`src/rtl/hazard_controller.sv`:
```
// Pipeline sequencing for the five-stage datapath: stall/flush/bubble decisions,
// NZCV flag register, EX condition evaluation, branch resolution and forwarding selects.
module hazard_controller #(
    parameter int REG_W      = 4,
    parameter int BR_PENALTY = 1
) (
    input  logic             clk,
    input  logic             reset_n,
    input  logic             id_valid,
    input  logic [REG_W-1:0] id_rn,
    input  logic [REG_W-1:0] id_rm,
    input  logic             id_use_rn,
    input  logic             id_use_rm,
    input  logic             ex_valid,
    input  logic             ex_wr,
    input  logic             ex_load,
    input  logic [REG_W-1:0] ex_rd,
    input  logic             ex_set_flags,
    input  logic [3:0]       ex_flags,
    input  logic [3:0]       ex_cond,
    input  logic             ex_is_branch,
    input  logic             mem_valid,
    input  logic             mem_wr,
    input  logic [REG_W-1:0] mem_rd,
    output logic             pc_stall,
    output logic             ifid_stall,
    output logic             ifid_flush,
    output logic             idex_bubble,
    output logic             br_take,
    output logic             ex_cond_pass,
    output logic [3:0]       flags,
    output logic [1:0]       fwd_a,
    output logic [1:0]       fwd_b
);

    typedef enum logic [1:0] {RUN, STALL, FLUSH} state_t;

    localparam logic [1:0] FLUSH_INIT = 2'(BR_PENALTY - 1);

    state_t     state, state_next;
    logic [1:0] cnt, cnt_next;
    logic       branch_taken, load_use;
    logic [1:0] fwd_a_next, fwd_b_next;
    logic       n, z, c, v;

    assign {n, z, c, v} = flags;

    always_comb begin
        case (ex_cond)
            4'h0:    ex_cond_pass = z;
            4'h1:    ex_cond_pass = !z;
            4'h2:    ex_cond_pass = c;
            4'h3:    ex_cond_pass = !c;
            4'h4:    ex_cond_pass = n;
            4'h5:    ex_cond_pass = !n;
            4'h6:    ex_cond_pass = v;
            4'h7:    ex_cond_pass = !v;
            4'h8:    ex_cond_pass = c && !z;
            4'h9:    ex_cond_pass = !c || z;
            4'hA:    ex_cond_pass = (n == v);
            4'hB:    ex_cond_pass = (n != v);
            4'hC:    ex_cond_pass = !z && (n == v);
            4'hD:    ex_cond_pass = z || (n != v);
            4'hE:    ex_cond_pass = 1'b1;
            default: ex_cond_pass = 1'b0;
        endcase
    end

    // Held in reset, the pipeline must see no stall, flush or redirect request.
    assign branch_taken = reset_n && ex_valid && ex_is_branch && ex_cond_pass && (state != FLUSH);
    assign load_use     = reset_n && (state == RUN) && id_valid && ex_valid && ex_load && ex_wr &&
                          ((id_use_rn && id_rn == ex_rd) || (id_use_rm && id_rm == ex_rd));

    function automatic logic [1:0] fwd_sel(input logic used, input logic [REG_W-1:0] src,
                                           input logic e_hit, input logic [REG_W-1:0] e_rd,
                                           input logic m_hit, input logic [REG_W-1:0] m_rd);
        if (!used)                return 2'b00;
        if (e_hit && e_rd == src) return 2'b10;
        if (m_hit && m_rd == src) return 2'b01;
        return 2'b00;
    endfunction

    always_comb begin
        fwd_a_next = fwd_sel(id_use_rn, id_rn, ex_valid && ex_wr && !ex_load, ex_rd,
                             mem_valid && mem_wr, mem_rd);
        fwd_b_next = fwd_sel(id_use_rm, id_rm, ex_valid && ex_wr && !ex_load, ex_rd,
                             mem_valid && mem_wr, mem_rd);
    end

    // NOTE: every output of a combinational block gets a default before any branch,
    // otherwise paths that skip an assignment infer latches.
    always_comb begin
        state_next  = state;
        cnt_next    = cnt;
        pc_stall    = 1'b0;
        ifid_stall  = 1'b0;
        ifid_flush  = 1'b0;
        idex_bubble = 1'b0;
        br_take     = 1'b0;
        case (state)
            FLUSH: begin
                ifid_flush  = reset_n;
                idex_bubble = reset_n;
                if (cnt <= 2'd1) begin
                    state_next = RUN;
                    cnt_next   = 2'd0;
                end else begin
                    cnt_next = cnt - 2'd1;
                end
            end
            default: begin
                if (branch_taken) begin
                    br_take     = 1'b1;
                    ifid_flush  = 1'b1;
                    idex_bubble = 1'b1;
                    if (BR_PENALTY > 1) begin
                        state_next = FLUSH;
                        cnt_next   = FLUSH_INIT;
                    end else begin
                        state_next = RUN;
                    end
                end else if (load_use) begin
                    pc_stall    = 1'b1;
                    ifid_stall  = 1'b1;
                    idex_bubble = 1'b1;
                    state_next  = STALL;
                end else begin
                    state_next = RUN;
                end
            end
        endcase
    end

    // NOTE: registered state uses non-blocking assignments so all flops update
    // together from pre-edge values, independent of statement order.
    always_ff @(posedge clk or negedge reset_n) begin
        if (!reset_n) begin
            state <= RUN;
            cnt   <= 2'd0;
            flags <= 4'b0000;
            fwd_a <= 2'b00;
            fwd_b <= 2'b00;
        end else begin
            state <= state_next;
            cnt   <= cnt_next;
            if (ex_valid && ex_set_flags && ex_cond_pass && state != FLUSH)
                flags <= ex_flags;
            fwd_a <= idex_bubble ? 2'b00 : fwd_a_next;
            fwd_b <= idex_bubble ? 2'b00 : fwd_b_next;
        end
    end

endmodule

```
`config.mk`:
```
export PLATFORM = ihp-sg13g2
export DESIGN_NAME = hazard_controller
export DESIGN_NICKNAME = d
export VERILOG_FILES = /design/src/rtl/hazard_controller.sv
export SDC_FILE = /design/constraint.sdc
export NUM_CORES = 1
export LEC_CHECK = 0
export BUFFER_PORTS_ARGS = -buffer_cell sg13g2_buf_2
export CELL_PAD_IN_SITES_DETAIL_PLACEMENT = 0
export CELL_PAD_IN_SITES_GLOBAL_PLACEMENT = 1
export CORE_MARGIN = 25
export CORE_UTILIZATION = 32
export DETAILED_ROUTE_END_ITERATION = 7
export PLACE_DENSITY_LB_ADDON = 0.2
export SLEW_MARGIN = 15
export SYNTH_ARGS = -nofsm -noshare
export SYNTH_HDL_FRONTEND = slang
export SYNTH_SLANG_ARGS = --single-unit
```
`constraint.sdc`:
```
create_clock -name clk -period 1.5 [get_ports clk]
set_input_delay 0.15 -clock clk [delete_from_list [all_inputs] [get_ports clk]]
set_output_delay 0.15 -clock clk [all_outputs]
set_load 0.1 [all_outputs]
```
# Word level (Yosys, flattened, before mapping)
# Cells that the tools add are included.
[word_totals]
output_inout_bits = 14
input_bits = 36
regBits = 12
word_cells = 104
[op_classes]
addsub = 1
n_reduce_logical = 34
n_lt_le_gt_ge = 1
n_eq_ne = 25
mux = 38
[ops]
columns = ["cell", "n"]
rows = [
  ["2-bit two-way mux", 17],
  ["4-bit equality test (second input constant)", 7],
  ["4-bit equality test", 6],
  ["1-bit logical AND", 24],
  ["1-bit two-way mux", 20],
  ["4-bit by 3-bit equality test with 1-bit output (second input constant)", 4],
  ["1-bit case mux with 15 select lines", 1],
  ["4-bit by 2-bit equality test with 1-bit output (second input constant)", 2],
  ["1-bit zero test", 5],
  ["4-bit by 1-bit equality test with 1-bit output (second input constant)", 1],
  ["4-bit zero test", 1],
  ["2-bit != test (second input constant)", 2],
  ["1-bit logical OR", 3],
  ["2-bit equality test (second input constant)", 1],
  ["2-bit by 1-bit <= comparator with 1-bit output (second input constant)", 1],
  ["2-bit zero test", 1],
  ["2-bit by 1-bit subtractor with 2-bit output (second input constant)", 1],
  ["1-bit equality test", 1],
  ["1-bit != test", 1],
]

# Logic depth before layout (Yosys ltp)
# Gate-level depths: netlist of the first run.
[depth]
ltp_word = 11
mapped_depth = 7
depth_no_buf = 6

# Least setup slack after synthesis of the first run
# Ideal clock, no wire load.
[synth_path]
path_type = "reg2out"
from = "reg flags[0]"
to = "out pc_stall"
n_path_buf = 1
path_stages_with_launch = 8
arrival_ns = 2.844
setup_slack_ns = -1.494
t_required_ns = 1.350
path_cell_list = "dfrbpq_1 -> mux4_1 -> xor2_1 -> or2_1 -> nand4_1 -> nor2_1 -> nor2_1 -> buf_1"
[synth_between]
elab_chain_cells = 7
elab_cells_between_ends = 10
classes_between = "eq/ne: 2; mux: 3; reduce/logical: 5"
[synth_lines]
columns = ["item", "line", "source"]
rows = [
  ["start, declared", "31", "output logic [3:0] flags,"],
  ["start signal, assigned", "147", "flags <= ex_flags;"],
  ["1-bit != test / 1-bit equality test (equally long branches)", "-", ""],
  ["1-bit logical OR / 1-bit logical AND (equally long branches)", "63, 62", ""],
  ["1-bit case mux with 15 select lines *", "49", "case (ex_cond)"],
  ["1-bit logical AND * (2 in series)", "70", "assign branch_taken = reset_n && ex_valid && ex_is_branch && ex_cond_pass && (state != FLUSH);"],
  ["1-bit two-way mux * (2 in series)", "-", ""],
  ["end, declared", "25", "output logic pc_stall,"],
]
# Mark *: on every way between the ends. The rest lies on a longest branch, timed or not.

# Worst setup path after layout of the first run
[layout_path]
from = "reg flags[0]"
to = "out ifid_stall"
[layout_between]
elab_chain_cells = 7
elab_cells_between_ends = 10
classes_between = "eq/ne: 2; mux: 3; reduce/logical: 5"
[layout_lines]
columns = ["item", "line", "source"]
rows = [
  ["1-bit != test / 1-bit equality test (equally long branches)", "-", ""],
  ["1-bit logical OR / 1-bit logical AND (equally long branches)", "63, 62", ""],
  ["1-bit case mux with 15 select lines *", "49", ""],
  ["1-bit logical AND * (2 in series)", "70", ""],
  ["1-bit two-way mux *", "112", "if (branch_taken) begin"],
  ["1-bit two-way mux *", "100", "case (state)"],
  ["end, declared", "26", "output logic ifid_stall,"],
]
# Marked as above.

==> run metrics, run 1 <==
run status complete, no violations; Power Dens Cells 594 mW/mm^2; type of destination of the critical path primary output; CTS buffer count 3; cells after synthesis slightly above 80; post-route antenna net violation count 0; worst slew slack as a fraction of its limit 90.8%; dominant cells by area after synthesis sg13g2_dfrbpq_1 35%, sg13g2_xor2_1 18%, sg13g2_mux2_1 7.1%, sg13g2_nand3_1 5.7%, sg13g2_nor2_1 4.0%; share of synthesized area occupied by flip-flops and latches around a third; dominant synthesized flop cell sg13g2_dfrbpq_1; critical path start-end classification register to primary output; total I/O pin count 50; pin count of the biggest net entering global routing 9; summed negative setup slack over all endpoints 0 ns; clock tree from TritonCTS done; time the final worst path needs with I/O delays and setup 1.48 ns; CTS clk-pin slew, worst paths approximately 0.060 ns; count of inserted tapcells 0; measured slew at the worst slew-check pin 0.231 ns; Mapped Nets 117; number of warnings reported in the yosys synthesis log 1; vias per cell 5.04; Multi-input gate area 786 sq um; Internal between 0.0006 and 0.0007 W; VDD IR-drop max about 2400 uV; setup repair after global routing missed its margin true; sequential cell fraction of total power 37.4%; antenna diode count 0; final worst hold slack 0.162 ns; CP Data Arrival Time between 1 and 1.5 ns; final standard cell utilization of the core 51.4%; largest driver fanout on the critical path 3; number of antenna violations at the first check in global routing 0; fraction of power spent switching nets 41.9%; Die Y-Extent approximately 110 um; CTS root buffer sg13g2_buf_2; first-pass GRT wire length 5480 um; starting density of the core 33.8%; clock network fraction of design power 8.2%; drt pass-1 iters 3; post-route fraction of the period consumed by the critical path 98.7%; chip width 113 um; total net switching power 0.000483 W; cts hold-fix bufs 0; clock latency at the later pin of the worst-skew pair ~0.16 ns; GRT Util Overall under 10%; number of nets in the finished design 182; average footprint of a synthesized cell 15.7 sq um; mapped cell area 0.00128 sq mm; area of all sequential standard cells 448 sq um; maximum root-to-sink buffer count 2; Maximum Capacitance Violations 0; most numerous cell in the Yosys netlist sg13g2_xor2_1; total wirelength of the detailed-routed design 3760 um; DRT iter0 DRCs 61; layout-stage area growth over the synthesis result 52.2%; Cell Rows 16; pins over their fanout limit 0; last weighted congestion value of the routability-driven placer roughly 0.54; routed wire length per instance 25.9 um; Final Total Pwr roughly 0.0012 W; flops & latches, synth 9; cell types with the highest counts after synthesis 16 x sg13g2_xor2_1, 9 x sg13g2_dfrbpq_1, 8 x sg13g2_nand3_1; cell taking the most area after synthesis sg13g2_dfrbpq_1; largest clock skew in the final design 0.00891 ns; DR DRC count 0; vias after detailed routing 731; detailed-placement wirelength estimate roughly 3200 um; proportion of layout cells with a drive suffix above 1 42.8%; Static Leak roughly 130 nW; Unique masters post-synth 22; die area 0.0128 sq mm; Fmax 675 MHz; floorplan core area 0.00377 sq mm; filler cell count in the final layout 228; number of global-route vias before repair about 800; relative contribution of combinational cells to total power 54.4%; startpoint kind of the worst setup timing path register; H-Tree Level Count 1; number of clock sinks 9; count of port buffers added during placement 49; required time at the endpoint of the critical path approximately 1.4 ns; total congestion overflow after global routing 0; number of max-slew violations in the final report 0; number of endpoints failing setup at the final stage 0; Synth top area share 34.6%; hold violation count in the final report 0; worst hold path type input port to register
## cell type report
class / instances / share of cell area, %
inverters: 5 / 1.40
clock inverters: 1 / 0.280
flip-flops and latches: 9 / 23.1
clock buffers: 3 / 1.40
multi-input cells: 64 / 40.5
repair buffers: 63 / 33.4
## kinds of logic (layout without fill, tap and decap cells)
kind of cell	count (synthesis)	in the layout	synth area share [%]
AO/OA/AOI/OAI	6	6	5.40
buffers and inverters	8	72	4.41
flip-flops	9	9	34.6
AND/OR/NAND/NOR	33	33	23.9
XOR/XNOR	19	19	21.6
multiplexers	6	6	10.1
## power groups by stage
stage	logic (W)	clock network, W	registers [W]
detailed placement	0.000565	0	0.000454
finish	0.000627	0.0000940	0.000431
global route	0.000666	0.000106	0.000437
CTS	0.000614	0.0000955	0.000432
floorplan	0.000252	0	0.000628
global placement	0.000567	0	0.000452
## final timing paths
check	start	to	slack (ns)	cells after the start
worst max-delay path	flags[0]	ifid_stall	0.02	7
worst min-delay path	id_use_rm	fwd_b[1]	0.16	3
worst max register to register	flags[0]	fwd_b[1]	0.17	8
worst min register to register	state[0]	state[0]	0.40	2
max in group asynchronous	reset_n	fwd_b[0]	1.03	2
min in group asynchronous	reset_n	state[0]	0.18	1
## what timing repair did
| action | CTS | global route |
|---|---|---|
| pin swaps | 2 | 3 |
| endpoints found under the setup margin | 3 | 5 |
| resized for setup | 0 | 9 |
| setup buffers | 6 | 4 |
## registers in the layout, indices dropped and copies added, names as in the netlist
name and flops:
flags 4, fwd_b 2, state 1, fwd_a 2
## worst max-delay path, cell delays in order (launching register included)
cell,delay [ns]
sg13g2_dfrbpq_2,0.21
sg13g2_mux4_1,0.20
sg13g2_xor2_1,0.13
sg13g2_a221oi_1,0.15
sg13g2_and3_1,0.19
sg13g2_nor2_2,0.06
sg13g2_nor2_2,0.11
sg13g2_buf_8,0.14
## cells in the final DEF, fill, tap and decap left out, types with 3 or more instances in the layout
cell and n:
sg13g2_inv_1 6, sg13g2_dfrbpq_1 5, sg13g2_nand3_1 8, sg13g2_xor2_1 16
sg13g2_buf_2 51, sg13g2_buf_8 4, sg13g2_mux2_1 5, sg13g2_xnor2_1 3
sg13g2_buf_1 10, sg13g2_nor2_1 5, sg13g2_nor4_1 4, sg13g2_nand2_1 4
sg13g2_dfrbpq_2 4
## metrics by stage
stage	area, sq um	worst slack (ns)	cells
after global routing	1940	-0.0613	145
after CTS	1850	-0.0354	141
after detailed placement	1770	0.0740	131
after floorplan	1310	-0.558	81
after global placement	1770	0.108	131
final	1940	0.0192	145
## metal layers
layer   routed length, um  vias up  GRT usage (%)
Metal5                  0        -              0
Metal4                  6        0              0
Metal3               1860        2           7.53
Metal2               1900      312           9.06
Metal1                  -      417              -
(Power assumes the default switching activity.)
==> run 2, diff against run 1 <==
==> constraint.sdc (replaced) <==
create_clock -name clk -period 1.7 [get_ports clk]
set_input_delay 0.17 -clock clk [delete_from_list [all_inputs] [get_ports clk]]
set_output_delay 0.17 -clock clk [all_outputs]
set_load 0.1 [all_outputs]
==> run 2 against run 1 <==
Against the previous run: power shrank 16%; cell count shrank 8.3%; cell area shrank 9.7%; first-iteration DRC count shrank 13%; combinational power shrank 22%; register-to-register slack gained 0.21 ns; routed wire length shrank 2.7%; critical path depth is the same; critical endpoint is now pc_stall; largest cell class unchanged.
==> run metrics, run 2 (synthesized netlist as in run 1, its figures left out) <==
run status complete, no violations; measured slew at the worst slew-check pin 0.288 ns (+0.0570 ns); number of clock sinks 9 (unchanged); count of inserted tapcells 0 (unchanged); startpoint kind of the worst setup timing path register; register-to-register setup slack 0.38 ns (+0.21 ns); summed negative setup slack over all endpoints 0 ns (unchanged); stage delay of the slowest cell on the critical path 0.23 ns (+0.02 ns); required time at the endpoint of the critical path 1.53 ns (+0.18 ns); CTS buffer count 3 (unchanged); hold violation count in the final report 0 (unchanged); count of port buffers added during placement 49 (unchanged); Fmax between 600 and 700 MHz; vias per cell 5.41 (+7.4%); Static Leak 131 nW (+2.9%); Multi-input gate area 786 sq um (unchanged); cells along the critical path mux4_1 -> xor2_1 -> a221oi_1 -> and3_1 -> nor2_2 -> nor2_2 -> buf_2; last weighted congestion value of the routability-driven placer 0.549 (+1.8%); time the final worst path needs with I/O delays and setup 1.55 ns; detailed-placement wirelength estimate 3290 um (+1.5%); kind of cell with the highest combined delay on the critical path simple AND/OR/NAND/NOR gates; most common library cell in the layout ignoring fill and taps sg13g2_buf_2; buffers plus inverters on the worst setup path 1 (unchanged); number of endpoints failing setup at the final stage 0 (unchanged); reg-to-reg critical path endpoint flags[3]; die area 0.0128 sq mm (unchanged); drt pass-1 iters 4 (+1); DRT iter0 DRCs 53 (-13%); clock latency at the later pin of the worst-skew pair 0.16 ns (about the same); area of all sequential standard cells 448 sq um (unchanged); pins over their fanout limit 0 (unchanged); flip-flop count of the largest register, all copies and words added 4 (unchanged); Most common cell on crit path sg13g2_nor2_2; Maximum Capacitance Violations 0 (unchanged); number of global-route vias before repair 788 (-1.6%); post-route antenna net violation count 0 (unchanged); clock tree from TritonCTS done; setup repair after global routing missed its margin false; worst slew slack as a fraction of its limit 88.5% (-2.3 points); pin count of the biggest net entering global routing 7 (-2); Metal2 track utilization from global routing 10.3% (+1.2 points); CTS root buffer sg13g2_buf_2; starting density of the core 33.8% (unchanged); Final Total Pwr 0.000966 W (-16%); largest register by flop count flags; buffers inserted during post-CTS setup optimization 0 (-6); proportion of layout cells with a drive suffix above 1 43.6% (+0.85 points); highest-count cells in the layout ignoring fill and taps 52 x sg13g2_buf_2, 16 x sg13g2_xor2_1, 8 x sg13g2_nand3_1; filler cell count in the final layout 255 (+12%); maximum root-to-sink buffer count 2 (unchanged); total I/O pin count 50 (unchanged); CTS clk-pin slew, worst paths 0.05 ns (about the same); Cell Rows 16 (unchanged); worst flop-to-flop path startpoint flags[0]; Top Registers flags x4, fwd_a x2, fwd_b x2; routed wire length per instance 27.5 um (+6.1%); CP Data Arrival Time 1.38 ns (+0.05 ns); VDD IR-drop max 3990 uV (+64%); total wirelength of the detailed-routed design 3660 um (-2.7%); Power Dens Cells 551 mW/mm^2 (-7.1%); largest driver fanout on the critical path 4 (+1); post-route fraction of the period consumed by the critical path 91.4%; H-Tree Level Count 1 (unchanged); most heavily used metal layer in global routing Metal2; first-pass GRT wire length 5300 um (-3.3%); final instance area 0.00175 sq mm (-9.7%); number of nets in the finished design 170 (-6.6%); DR DRC count 0 (unchanged); number of cells upsized or downsized after cts 0 (unchanged); Register-to-Register Path Depth 6 (-2); chip width 113 um (unchanged); Metal3 Track Usage GR 6.27% (-1.3 points); layout-stage area growth over the synthesis result 37.4%; critical path start-end classification register to primary output; vias after detailed routing 720 (-1.5%); final worst hold slack 0.177 ns (+0.0144 ns); Metal4 track utilization from global routing 0% (unchanged); type of destination of the critical path primary output; HP Start id_use_rm; GRT Util Overall 4.02% (-0.098 points); floorplan core area 0.00377 sq mm (unchanged); antenna diode count 0 (unchanged); number of cells on the worst hold path 3 (unchanged); number of antenna violations at the first check in global routing 0 (unchanged); Die Y-Extent 113 um (unchanged); cts hold-fix bufs 0 (unchanged); placed cell areas 0.00172 sq mm (-3.0%); worst hold path type input port to register; number of max-slew violations in the final report 0 (unchanged); cell at the slowest stage of the critical path sg13g2_buf_2; total congestion overflow after global routing 0 (unchanged); worst-case hold path end point fwd_b[0]; largest clock skew in the final design 0.00376 ns (-0.00516 ns)
-- run 2: per-layer routing --
layer	part of all wire, %	routed length (um)
Metal2	55	2000
Metal3	44	1620
Metal4	0.90	33
Metal5	0	0
-- run 2: area by class of cell --
type / count / area share (%)
Clock buffer: 3 / 1.55
Clock inverter: 1 / 0.311
Multi-Input combinational cell: 64 / 44.8
Sequential cell: 9 / 25.6
Inverter: 5 / 1.55
Timing Repair Buffer: 51 / 26.2
-- run 2: power breakdown --
group / switching (W) / internal (W)
logic: 0.000331 / 0.000158
clock network: 0.0000446 / 0.0000367
registers: 0.0000363 / 0.000359
total: 0.000412 / 0.000555
-- run 2: how the worst max path moves through the flow --
stage	from	end	slack, ns	depth (start not counted)
finish	flags[0]	pc_stall	0.15	7
global route	flags[0]	ifid_stall	0.02	7
CTS	flags[0]	ifid_stall	0.12	7
detailed placement	ex_cond[1]	ifid_stall	0.22	8
global placement	ex_rd[2]	idex_bubble	0.26	7
floorplan	flags[3]	fwd_a[0]	-0.36	6
-- run 2: metrics by stage --
stage,util (%),instances,setup WS [ns]
after floorplan,-,81,-0.358
after global placement,45.6,129,0.261
after detailed placement,45.6,129,0.224
after CTS,46.4,133,0.124
after global routing,46.4,133,0.0173
final,46.4,133,0.147
-- run 2: worst register-to-register path, stage by stage, from the launching register on --
cell and delay (ns):
sg13g2_dfrbpq_2 0.21, sg13g2_mux4_1 0.21, sg13g2_xor2_1 0.12, sg13g2_a221oi_1 0.14, sg13g2_and3_1 0.18, sg13g2_or2_1 0.16
sg13g2_mux2_1 0.18
==> run 3, diff against run 2 <==
--- a/config.mk
+++ b/config.mk
@@ -11,7 +11,7 @@
 export CORE_MARGIN = 25
 export CORE_UTILIZATION = 32
 export DETAILED_ROUTE_END_ITERATION = 7
-export PLACE_DENSITY_LB_ADDON = 0.2
+export PLACE_DENSITY_LB_ADDON = 0.1
 export SLEW_MARGIN = 15
 export SYNTH_ARGS = -nofsm -noshare
 export SYNTH_HDL_FRONTEND = slang
==> run 3 against run 2 <==
Against the previous run: via count is 3.6% lower; maximum frequency rose by 0.85%; utilization stayed put; highest routed layer is now Metal3; first-iteration DRC count shrank 47%; critical endpoint is now idex_bubble; cell count stayed put; clock skew down 0.00056 ns; non-clock buffer count unchanged; critical path type unchanged; worst setup slack improved by 0.013 ns; clock power fell by 2%; register-to-register slack is essentially flat; die area unchanged.
==> run metrics, run 3 (synthesized netlist as in run 1, its figures left out) <==
run status complete, no violations; first-pass GRT wire length 5260 um (-0.68%); flip-flop count of the largest register, all copies and words added 4 (unchanged); die area 0.0128 sq mm (unchanged); detailed-placement wirelength estimate 3230 um (-2.0%); placed cell areas 0.00172 sq mm (unchanged); vias after detailed routing 694 (-3.6%); final instance area 0.00175 sq mm (unchanged); routed wire length per instance 26.6 um (-3.3%); GRT Util Overall 3.93% (-0.090 points); largest register by flop count flags; post-route antenna net violation count 0 (unchanged); most common library cell in the layout ignoring fill and taps sg13g2_buf_2; total wirelength of the detailed-routed design 3540 um (-3.3%); Metal2 WL 1780 um (-11%); CTS root buffer sg13g2_buf_2; Static Leak 133 nW (+1.5%); vias per cell 5.22 (-3.6%); maximum root-to-sink buffer count 2 (unchanged); CTS buffer count 3 (unchanged); post-route fraction of the period consumed by the critical path 90.6% (-0.77 points); antenna diode count 0 (unchanged); startpoint kind of the worst setup timing path register; routed wire length on Metal3 1760 um (+8.4%); CP Data Arrival Time 1.37 ns (about the same); Metal4 layer wire length in the routed design 0 um (-100%); final standard cell utilization of the core 46.4% (unchanged); time the final worst path needs with I/O delays and setup 1.54 ns (-0.0131 ns); last weighted congestion value of the routability-driven placer 0.535 (-2.6%); summed negative setup slack over all endpoints 0 ns (unchanged); highest-count cells in the layout ignoring fill and taps 52 x sg13g2_buf_2, 16 x sg13g2_xor2_1, 8 x sg13g2_nand3_1; H-Tree Level Count 1 (unchanged); drt pass-1 iters 3 (-1); clock tree from TritonCTS done; DRT iter0 DRCs 28 (-47%); largest driver fanout on the critical path 5 (+1); worst slew slack as a fraction of its limit 88.9% (+0.41 points); layout-stage area growth over the synthesis result 37.4% (unchanged); clock latency at the later pin of the worst-skew pair 0.15 ns (about the same); VDD IR-drop max 3840 uV (-3.8%); number of global-route vias before repair 802 (+1.8%); hold violation count in the final report 0 (unchanged); starting density of the core 33.8% (unchanged); area of all sequential standard cells 448 sq um (unchanged); Top Registers flags x4, fwd_a x2, fwd_b x2; measured slew at the worst slew-check pin 0.278 ns (-0.0104 ns); DR DRC count 0 (unchanged); Power Dens Cells 548 mW/mm^2 (-0.62%); number of endpoints failing setup at the final stage 0 (unchanged); pin count of the biggest net entering global routing 9 (+2); floorplan core area 0.00377 sq mm (unchanged); total congestion overflow after global routing 0 (unchanged); largest clock skew in the final design 0.00320 ns (-0.000558 ns); CTS clk-pin slew, worst paths 0.06 ns (about the same); Fmax 649 MHz (+0.85%); Maximum Capacitance Violations 0 (unchanged); number of clock sinks 9 (unchanged); register-to-register setup slack 0.39 ns (about the same); required time at the endpoint of the critical path 1.53 ns (about the same); number of max-slew violations in the final report 0 (unchanged); buffers inserted during post-CTS setup optimization 0 (unchanged); number of nets in the finished design 170 (unchanged); count of port buffers added during placement 49 (unchanged); count of inserted tapcells 0 (unchanged); Die Y-Extent 113 um (unchanged); setup repair after global routing missed its margin false; pins over their fanout limit 0 (unchanged); number of cells upsized or downsized after cts 0 (unchanged); cts hold-fix bufs 0 (unchanged); worst hold path type input port to register; critical path start-end classification register to primary output; total I/O pin count 50 (unchanged); filler cell count in the final layout 242 (-5.1%); Cell Rows 16 (unchanged); number of antenna violations at the first check in global routing 0 (unchanged); Final Total Pwr 0.000960 W (-0.62%); chip width 113 um (unchanged); proportion of layout cells with a drive suffix above 1 43.6% (unchanged); type of destination of the critical path primary output; Multi-input gate area 786 sq um (unchanged)
-- run 3: cell counts in the layout (fill, tap and decap cells not counted) --
No cell type changed its count.
-- run 3: path summary, 6_finish.rpt --
kind | endpoint | depth (start not counted) | startpoint
max | idex_bubble | 6 | flags[2]
min | fwd_a[0] | 3 | id_use_rn
max reg2reg | flags[2] | 6 | flags[0]
min reg2reg | flags[1] | 1 | flags[1]
max in group asynchronous | fwd_b[1] | 2 | reset_n
min in group asynchronous | fwd_a[0] | 1 | reset_n
-- run 3: routing by layer --
| metal | track usage, % | vias to the layer above | share of wire [%] |
|---|---|---|---|
| Metal2 | 9.17 | 302 | 50 |
| Metal1 | - | 392 | - |
| Metal5 | 0 | - | 0 |
| Metal3 | 6.79 | 0 | 50 |
| Metal4 | 0 | 0 | 0 |
-- run 3: critical path, stage by stage (launching register included) --
cell and delay (ns):
sg13g2_dfrbpq_2 0.22, sg13g2_mux4_1 0.17, sg13g2_xor2_1 0.14, sg13g2_or2_1 0.11, sg13g2_nand4_1 0.14, sg13g2_o21ai_1 0.18, sg13g2_buf_2 0.26
-- run 3: power breakdown --
part / internal, W / switching, W
sequential: 0.000359 / 0.0000365
clock: 0.0000368 / 0.0000425
combinational: 0.000158 / 0.000327
-- run 3: per-stage QoR --
stage,std cells,hold slack [ns],setup slack (ns)
final,133,0.185,0.160
after global routing,133,0.186,0.00474
after detailed placement,129,0.335,0.213
after CTS,133,0.184,0.135
after global placement,129,0.331,0.235
after floorplan,81,0.260,-0.358
-- run 3: layout make-up --
type	instances	share of cell area, %
Inverter	5	1.55
Sequential cell	9	25.6
Multi-Input combinational cell	64	44.8
Clock inverter	1	0.311
Clock buffer	3	1.55
Timing Repair Buffer	51	26.2
